==> config.mk <==
export PLATFORM = asap7
export DESIGN_NAME = rpi_rx_ctrl
export DESIGN_NICKNAME = d
export VERILOG_FILES = /design/src/rtl/rpi_rx_pkg.sv /design/src/rtl/rpi_rx_skid.sv /design/src/rtl/rpi_rx_ctrl.sv
export SDC_FILE = /design/constraint.sdc
export NUM_CORES = 1
export LEC_CHECK = 0
export BUFFER_PORTS_ARGS = -buffer_cell BUFx2_ASAP7_75t_R
export CORE_UTILIZATION = 34
export CORNER = BC
export DETAILED_ROUTE_END_ITERATION = 8
export GPL_ROUTABILITY_DRIVEN = 0
export PLACE_DENSITY_LB_ADDON = 0.05
export SYNTH_ARGS = -nofsm -noshare
export SYNTH_HDL_FRONTEND = slang
export SYNTH_SLANG_ARGS = --single-unit
==> constraint.sdc <==
# times in ps, capacitances in fF
create_clock -name clk -period 465 [get_ports clk]
set_input_delay 69.75 -clock clk [delete_from_list [all_inputs] [get_ports clk]]
set_output_delay 69.75 -clock clk [all_outputs]
set_load 3 [all_outputs]
==> src/rtl/rpi_rx_pkg.sv <==
// Shared types and defaults for the RPi parallel-bus receive controller.
package rpi_rx_pkg;

    localparam int unsigned      RX_DW         = 16;
    localparam logic [RX_DW-1:0] DEF_SYNC_WORD = 16'hA55A;
    localparam int unsigned      DEF_FRAME_LEN = 256;
    localparam int unsigned      DEF_LO_WM     = 512;
    localparam int unsigned      DEF_HI_WM     = 768;

    // Parser state: hunting for a sync word, inside a frame, or expecting the next sync.
    typedef enum logic [1:0] {
        HUNT   = 2'd0,
        LOCKED = 2'd1,
        CHECK  = 2'd2
    } rx_state_t;

    // One skid-buffer slot: payload word plus frame markers.
    typedef struct packed {
        logic [RX_DW-1:0] data;
        logic             sof;
        logic             eof;
    } rx_entry_t;

endpackage

==> src/rtl/rpi_rx_skid.sv <==
// Two-entry valid/ready buffer for framed words. The entry count is exported
// so the read sequencer can issue FIFO reads only when a slot is guaranteed.
module rpi_rx_skid
    import rpi_rx_pkg::*;
(
    input  logic       clk,
    input  logic       rst,
    input  logic       push,
    input  rx_entry_t  push_entry,
    input  logic       ready,
    output rx_entry_t  head,
    output logic       valid,
    output logic [1:0] count
);

    rx_entry_t ent0;
    rx_entry_t ent1;
    logic      pop;

    assign valid = (count != 2'd0);
    assign pop   = valid & ready;
    // Head is forced to zero when empty so the stream outputs read 0 after reset.
    assign head  = valid ? ent0 : '0;

    // Occupancy counter; push and pop in the same cycle leave it unchanged.
    always_ff @(posedge clk) begin
        if (rst) begin
            count <= 2'd0;
        end else if (push && !pop) begin
            count <= count + 2'd1;
        end else if (pop && !push) begin
            count <= count - 2'd1;
        end
    end

    // Storage: ent0 is always the head, ent1 the entry behind it.
    always_ff @(posedge clk) begin
        if (pop) begin
            if (push && count == 2'd1) begin
                ent0 <= push_entry;
            end else begin
                ent0 <= ent1;
            end
            if (push && count == 2'd2) begin
                ent1 <= push_entry;
            end
        end else if (push) begin
            if (count == 2'd0) begin
                ent0 <= push_entry;
            end else begin
                ent1 <= push_entry;
            end
        end
    end

endmodule

==> src/rtl/rpi_rx_ctrl.sv <==
// Read-side controller for the RPi receive FIFO: hysteresis flow control to
// the RPi, credit-based FIFO reads with 1-cycle read latency, sync-word frame
// parser and a valid/ready output stream with SOF/EOF markers.
// Optional macro RPI_RX_STATS_EN adds saturating frame_cnt and sync_err_cnt.
module rpi_rx_ctrl
    import rpi_rx_pkg::*;
#(
    parameter int unsigned   DW        = RX_DW,
    parameter int unsigned   AW        = 10,
    parameter int unsigned   LO_WM     = DEF_LO_WM,
    parameter int unsigned   HI_WM     = DEF_HI_WM,
    parameter logic [DW-1:0] SYNC_WORD = DEF_SYNC_WORD,
    parameter int unsigned   FRAME_LEN = DEF_FRAME_LEN
) (
    input  logic          clk,
    input  logic          rst,
    input  logic          enable,
    input  logic [DW-1:0] fifo_q,
    input  logic          fifo_rdempty,
    input  logic          fifo_rdfull,
    input  logic [AW-1:0] fifo_rdusedw,
    output logic          fifo_rdreq,
    output logic          rpi_req,
    output logic [DW-1:0] m_data,
    output logic          m_valid,
    output logic          m_sof,
    output logic          m_eof,
    input  logic          m_ready,
    output logic          locked,
`ifdef RPI_RX_STATS_EN
    output logic [15:0]   frame_cnt,
    output logic [7:0]    sync_err_cnt,
`endif
    output logic          overflow
);

    localparam logic [AW:0] LO_LVL   = LO_WM[AW:0];
    localparam logic [AW:0] HI_LVL   = HI_WM[AW:0];
    localparam logic [15:0] LAST_IDX = 16'(FRAME_LEN - 1);

    logic [AW:0] fullness_p1;
    logic        inflight_p1;
    logic [1:0]  buf_count;
    rx_state_t   state;
    rx_state_t   state_nxt;
    logic [15:0] idx;
    logic [15:0] idx_nxt;
    logic        push;
    rx_entry_t   push_entry;
    rx_entry_t   head;
    logic        word_is_sync;

    // A read is only issued when the buffer can absorb it plus any word already in flight.
    assign fifo_rdreq   = ~rst & enable & ~fifo_rdempty &
                          (({1'b0, buf_count} + {2'b00, inflight_p1}) < 3'd2);
    assign word_is_sync = (fifo_q == SYNC_WORD);
    assign locked       = (state != HUNT);

    // Stage p1: registered fullness, read-in-flight flag, flow control and sticky overflow.
    always_ff @(posedge clk) begin
        if (rst) begin
            fullness_p1 <= '0;
            inflight_p1 <= 1'b0;
            rpi_req     <= 1'b0;
            overflow    <= 1'b0;
        end else begin
            fullness_p1 <= {fifo_rdfull, fifo_rdusedw};
            inflight_p1 <= fifo_rdreq;
            overflow    <= overflow | fullness_p1[AW];
            if (!enable) begin
                rpi_req <= 1'b0;
            end else if (fullness_p1 < LO_LVL) begin
                rpi_req <= 1'b1;
            end else if (fullness_p1 >= HI_LVL) begin
                rpi_req <= 1'b0;
            end
        end
    end

    // Parser state register and in-frame word index.
    always_ff @(posedge clk) begin
        if (rst) begin
            state <= HUNT;
            idx   <= '0;
        end else begin
            state <= state_nxt;
            idx   <= idx_nxt;
        end
    end

    // Parser next state: steps once per captured word, pushes payload words only.
    always_comb begin
        state_nxt       = state;
        idx_nxt         = idx;
        push            = 1'b0;
        push_entry.data = fifo_q;
        push_entry.sof  = (idx == 16'd0);
        push_entry.eof  = (idx == LAST_IDX);
        if (inflight_p1) begin
            case (state)
                HUNT: begin
                    if (word_is_sync) begin
                        state_nxt = LOCKED;
                        idx_nxt   = '0;
                    end
                end
                LOCKED: begin
                    push = 1'b1;
                    if (idx == LAST_IDX) begin
                        state_nxt = CHECK;
                    end else begin
                        idx_nxt = idx + 16'd1;
                    end
                end
                CHECK: begin
                    idx_nxt = '0;
                    if (word_is_sync) begin
                        state_nxt = LOCKED;
                    end else begin
                        state_nxt = HUNT;
                    end
                end
                default: begin
                    state_nxt = HUNT;
                end
            endcase
        end
    end

    rpi_rx_skid u_skid (
        .clk        (clk),
        .rst        (rst),
        .push       (push),
        .push_entry (push_entry),
        .ready      (m_ready),
        .head       (head),
        .valid      (m_valid),
        .count      (buf_count)
    );

    assign m_data = head.data;
    assign m_sof  = head.sof;
    assign m_eof  = head.eof;

`ifdef RPI_RX_STATS_EN
    logic sync_err;
    assign sync_err = inflight_p1 & (state == CHECK) & ~word_is_sync;

    function automatic logic [15:0] sat_inc16(input logic [15:0] v);
        return (v == 16'hFFFF) ? v : v + 16'd1;
    endfunction

    function automatic logic [7:0] sat_inc8(input logic [7:0] v);
        return (v == 8'hFF) ? v : v + 8'd1;
    endfunction

    // Saturating frame and sync-error event counters.
    always_ff @(posedge clk) begin
        if (rst) begin
            frame_cnt    <= '0;
            sync_err_cnt <= '0;
        end else begin
            if (push && push_entry.eof) begin
                frame_cnt <= sat_inc16(frame_cnt);
            end
            if (sync_err) begin
                sync_err_cnt <= sat_inc8(sync_err_cnt);
            end
        end
    end
`endif

endmodule

* After elaboration in Yosys (flattened, before gate mapping)
Cells that the tools add are included.
Word-level totals: bits of input ports 32, logic and storage cells 82, output and inout port bits 23, bits in registers 70
Operators by class: equal/unequal tests 11, reductions and logical operators 21, add/subtract/negate cells 4, bitwise operators 8, muxes and demuxes 22, $lt $le $gt $ge 3
Operator list (count):
- 2-to-1 mux 18 bit | 9
- one-hot mux 16 bit (3 select lines) | 1
- 2-to-1 mux 16 bit | 2
- adder 16 x 1 -> 16 bit, second input constant | 1
- equality test 16 bit, second input constant | 1
- equality test 16 x 8 -> 1 bit, second input constant | 1
- zero test 16 bit | 1
- nonzero test 2 bit | 6
- >= comparator 11 x 10 -> 1 bit, second input constant | 1
- less-than comparator 11 x 10 -> 1 bit, second input constant | 1
- 2-to-1 mux 2 bit | 4
- inequality test 2 bit, second input constant | 3
- one-hot mux 2 bit (3 select lines) | 1
- AND reduction 3 bit | 2
- 2-to-1 mux 1 bit | 5
- bitwise AND 1 bit | 4
- equality test 2 x 1 -> 1 bit, second input constant | 2
- equality test 2 bit, second input constant | 2
- logical AND 1 bit | 4
- zero test 2 bit | 2
- inequality test 2 x 1 -> 1 bit, second input constant | 2
- AND reduction 4 bit | 1
- adder 2 x 1 -> 3 bit | 1
- less-than comparator 3 x 2 -> 1 bit, second input constant | 1
- 8 further kinds | 11

* Logic depth before layout (Yosys ltp)
word-level depth 7, depth in mapped cells 9, gate-level depth less buffers 7

* Modules after synthesis
From an unflattened synthesis, not the netlist that was laid out.
Unflattened totals: cells, all modules 329, area, all modules 44.950 µm²
Modules (own cells, without submodules):
- rpi_rx_skid | instances 1, cells an instance 185, seq. area each 11.081 µm², area an instance 26.215 µm²
- rpi_rx_ctrl | instances 1, cells an instance 144, seq. area each 6.998 µm², area an instance 18.735 µm²

* Worst setup path before layout
Ideal clock, no wire load.
path type register -> register, start point register idx[1], end point register idx[15], library setup time 15.1 ps, path slack 216.3 ps, required time 449.9 ps, data arrival time 233.7 ps, buffers on the path 0, stages on the path, launching flop included 8, period minus slack after synthesis 248.7 ps, cells stage by stage DFFHQNx1 OR4x2 OR2x2 OR4x2 OR4x1 OR3x1 AOI21x1 OA21x2
On the way: word-level cells in the longest chain between the ends 3, elaborated cells on any way between the ends 6, those cells by class add/sub (1); eq/ne (2); mux (2); reduce/logical (1)
RTL lines:
- start: declaration | line rpi_rx_ctrl.sv:46 | logic [15:0] idx;
- start signal: assignment | line rpi_rx_ctrl.sv:87 | idx <= idx_nxt;
- adder 16 x 1 -> 16 bit / equality test 16 x 8 -> 1 bit (equally long branches) | line rpi_rx_ctrl.sv:112, rpi_rx_ctrl.sv:109
- 2-to-1 mux 16 bit / inequality test 2 bit (equally long branches)
- one-hot mux 16 bit (3 select lines) / AND reduction 4 bit (equally long branches)
Several ways; a longest one is shown, not always the timed one. The select of a mux whose other input is x is not followed. A chain may end at the register's enable or synchronous reset.

* Worst setup path in the final report
start point register u_skid.count[0], end point register u_skid.ent0[6] in the netlist's numbering
On the way: word-level cells in the longest chain between the ends 4, elaborated cells on any way between the ends 10, those cells by class eq/ne (1); mux (2); bitwise (1); reduce/logical (6)
RTL lines:
- start: declaration | line rpi_rx_skid.sv:13 | output logic [1:0] count
- start signal: assignment | line rpi_rx_skid.sv:30 | count <= count + 2'd1;
- start signal: assignment | line rpi_rx_skid.sv:32 | count <= count - 2'd1;
- equality test 2 x 1 -> 1 bit / nonzero test 2 bit (equally long branches) | line rpi_rx_skid.sv:39, rpi_rx_skid.sv:20
- logical AND 1 bit / bitwise AND 1 bit (equally long branches) | line rpi_rx_skid.sv:39, rpi_rx_skid.sv:21
- 2-to-1 mux 18 bit / nonzero test 2 bit (equally long branches)
- 2-to-1 mux 18 bit / AND reduction 2 bit (equally long branches)
- end signal: assignment | line rpi_rx_skid.sv:40 | ent0 <= push_entry;
- end signal: assignment | line rpi_rx_skid.sv:42 | ent0 <= ent1;
- end signal: assignment | line rpi_rx_skid.sv:49 | ent0 <= push_entry;
- end: declaration | line rpi_rx_skid.sv:16 | rx_entry_t ent0;
Several ways; a longest one is shown, not always the timed one.

==> flow_summary.yaml <==
logic_synthesis:
  ys.flop_type: "DFFHQNx1"
  ys_ff_latch: 62
  synth_area_sq_um: 42.8
  yosys_warnings: 1
  post-synth-top-area-cell: "DFFHQNx1"
  ys_seq_area_share_pct: 42.2
  synthTopCellsByArea: "DFFHQNx1, NOR2x1, AO21x1, BUFx2, OR3x1"
  synth_most_common_cell: "NOR2x1"
  syn_nets: 371
  avgSynthCellArea_sq_um: 0.126
  synth.distinct_cells: 23
  synth_common_cells: "NOR2x1, AO21x1, DFFHQNx1, BUFx2, INVx1"
  synthArstFlopShare_pct: 0
  synth_top_area_share_pct: 42.2
  netlist_instances: 339
worst_setup_path:
  cp_data_required_time_ps: 504
  critical_path_buf_inv_count: 2
  cp-start-kind: "flip-flop"
  cpPeakStageDelay_ps: 56
  cp.arrival_ps: 319
  worst-setup-path-type: "reg2reg"
  cp_top_family: "simple AND/OR/NAND/NOR gates"
  cp_cell_sequence: "AND2x2, INVx1, AND2x2, AO21x1, BUFx3, NOR2x1, AO21x1"
  critPathSlowestCell: "DFFHQNx1"
  endpoint_kind: "flip-flop"
  worst-path-max-fanout: 20
clocking:
  path_clk_slew_ps: 17
  postCtsSetupBuffers: 0
  clockBufferDepth: 2
  numCtsBuffers: 9
  cts_sinks: 62
  clkLatencyLatePin_ps: 47
  htreeDepth: 3
  cts_root_buffer: "BUFx4"
  cts_tree: "built"
  cts-hold-fix-buffers: 0
  cts_resized: 0
detailed_routing:
  drcViolationCount: 0
  wirelength_microns: 784
  num_vias: 2874
  drt-pass1-iter-count: 3
  vias_per_cell: 6.19
  wl_per_cell_microns: 1.69
  postRouteAntennaNets: 0
  drtIter0Drc: 68
status:
  outcome: "finished, final reports clean"
finish:
  area_growth_pct: 14.5
  drive_above_1_share_pct: 24.9
  antennaDiodeCount: 0
  finalNetCount: 410
  final_cells: 464
die:
  die_area_sq_um: 175
  initial_core_util_pct: 34.6
  io_pins: 55
  die-width_microns: 13.2
  rows: 41
  dieHeight_microns: 13.2
  coreArea_sq_um: 124
placed_design:
  dp.cells: 449
  place.port_buffers: 46
  hpwl_microns: 552
power:
  power.internal_uw: 321
  swShare_pct: 23.3
  leakagePower_uw: 0.0288
  vdd_drop_max_v: 0.00306
  power_frac_comb_pct: 7.2
  seqPwrFrac_pct: 53.7
  clockPowerShare_pct: 39.0
  report.power.total_uw: 418
  power-per-cell-area_nw_per_um2: 8530
  switchingPower_uw: 97.6
grt:
  grt_pass1_wl_microns: 1310
  grt_overflow_total: 0
  grt_pass1_vias: 2881
  track_usage_pct: 5.87
  grt_max_degree: 37
hold_path:
  hold_path.class: "in2reg"
sta:
  worst_pin_slew_ps: 124
  fmax_mhz: 3570
  setup_tns_ps: 0
  finalHoldViolCount: 0
  period_needed_ps: 280
  final-setup-viol-count: 0
  post-route-period-util_pct: 60.3
  finalMaxSlewViolations: 0
  rsz0062_at_grt: "no"
  relSlewSlack_pct: 61.2
  clock_skew_ps: 3.51
flow_run:
  max_cap_viol_count: 0
==> final cells by class <==
class / count / area, sq um
fill: 655 / 74.7
multi-input combinational: 240 / 22.5
sequential: 62 / 18.1
timing repair buffer: 48 / 3.53
tap: 82 / 2.39
clock buffer: 13 / 1.62
inverter: 17 / 0.744
clock inverter: 2 / 0.146
==> registers in the layout (all words and copies together), names as in the netlist <==
| register | count |
|---|---|
| rpi_req | 1 |
| state | 2 |
| fullness_p1 | 3 |
| idx | 16 |
| inflight_p1 | 1 |
| overflow | 1 |
| u_skid.count | 2 |
| u_skid.ent1 | 18 |
| u_skid.ent0 | 18 |
==> power groups by stage <==
stage               clock network [uW]  registers [uW]  logic (uW)
floorplan                            0             231        22.9
global placement                     0             232        30.2
detailed placement                   0             232        30.3
CTS                                167             225        30.4
global route                       174             225        32.2
finish                             163             225        30.2
==> worst register-to-register path: stages (launching register included) <==
cell and delay, ps:
DFFHQNx1 56, AND2x2 47, INVx1 20, AND2x2 19, AO21x1 53, BUFx3 48, NOR2x1 16, AO21x1 13
==> kinds of logic (layout without fill, tap and decap cells) <==
logic type | count (synthesis) | after routing | synth area share (%)
XOR/XNOR | 2 | 2 | 0.749
AND/OR/NAND/NOR | 141 | 141 | 29.8
flip-flops | 62 | 62 | 42.2
AO/OA/AOI/OAI | 97 | 97 | 22.0
buffers and inverters | 37 | 80 | 5.14
==> placed cells by master (no fill, tap or decap), drive strengths merged <==
| cell | Yosys | routed |
|---|---|---|
| NOR2 | 74 | 74 |
| INV | 17 | 19 |
| OA21 | 6 | 6 |
| BUF | 20 | 61 |
| NOR3 | 1 | 1 |
| AO22 | 1 | 1 |
| AO21 | 64 | 64 |
| OA211 | 10 | 10 |
| AOI211 | 1 | 1 |
| AND2 | 10 | 10 |
| AND3 | 7 | 7 |
| OR4 | 12 | 12 |
| OR2 | 2 | 2 |
| OR3 | 16 | 16 |
| OAI21 | 10 | 10 |
| AND5 | 1 | 1 |
| AND4 | 7 | 7 |
| XNOR2 | 2 | 2 |
| AOI21 | 5 | 5 |
| DFFHQN | 62 | 62 |
| NAND2 | 10 | 10 |
| OR5 | 1 | 1 |
==> worst paths after layout <==
path                           startpoint                         end  slack [ps]  depth (start not counted)
min reg2reg    fullness_p1[10]$_SDFF_PP0_         overflow$_SDFF_PP0_          35                          1
max          u_skid.count[0]$_SDFFE_PP0P_    u_skid.ent0[6]$_DFFE_PP_         185                          7
min                           fifo_rdfull  fullness_p1[10]$_SDFF_PP0_          34                          2
max reg2reg  u_skid.count[0]$_SDFFE_PP0P_    u_skid.ent0[6]$_DFFE_PP_         185                          7
==> per-stage QoR <==
step,hold WS [ps],cell area (sq um),util [%],setup WS [ps]
after global placement,35.5,47.3,38.2,182
after global routing,31.0,49.0,39.6,167
after detailed placement,36.0,47.3,38.2,178
final,33.9,49.0,39.6,185
after CTS,32.4,49.0,39.6,180
after floorplan,34.5,42.8,-,216
==> metal layers <==
layer / wire [microns] / vias up / global-route usage [%]
M4: 40 / 38 / 2.17
M5: 41 / 0 / 3.28
M1: - / 1237 / -
M3: 350 / 90 / 10.9
M6: 0 / 0 / 0
M7: 0 / - / 0
M2: 352 / 1509 / 12.7
Power figures use the tool's default switching activity.
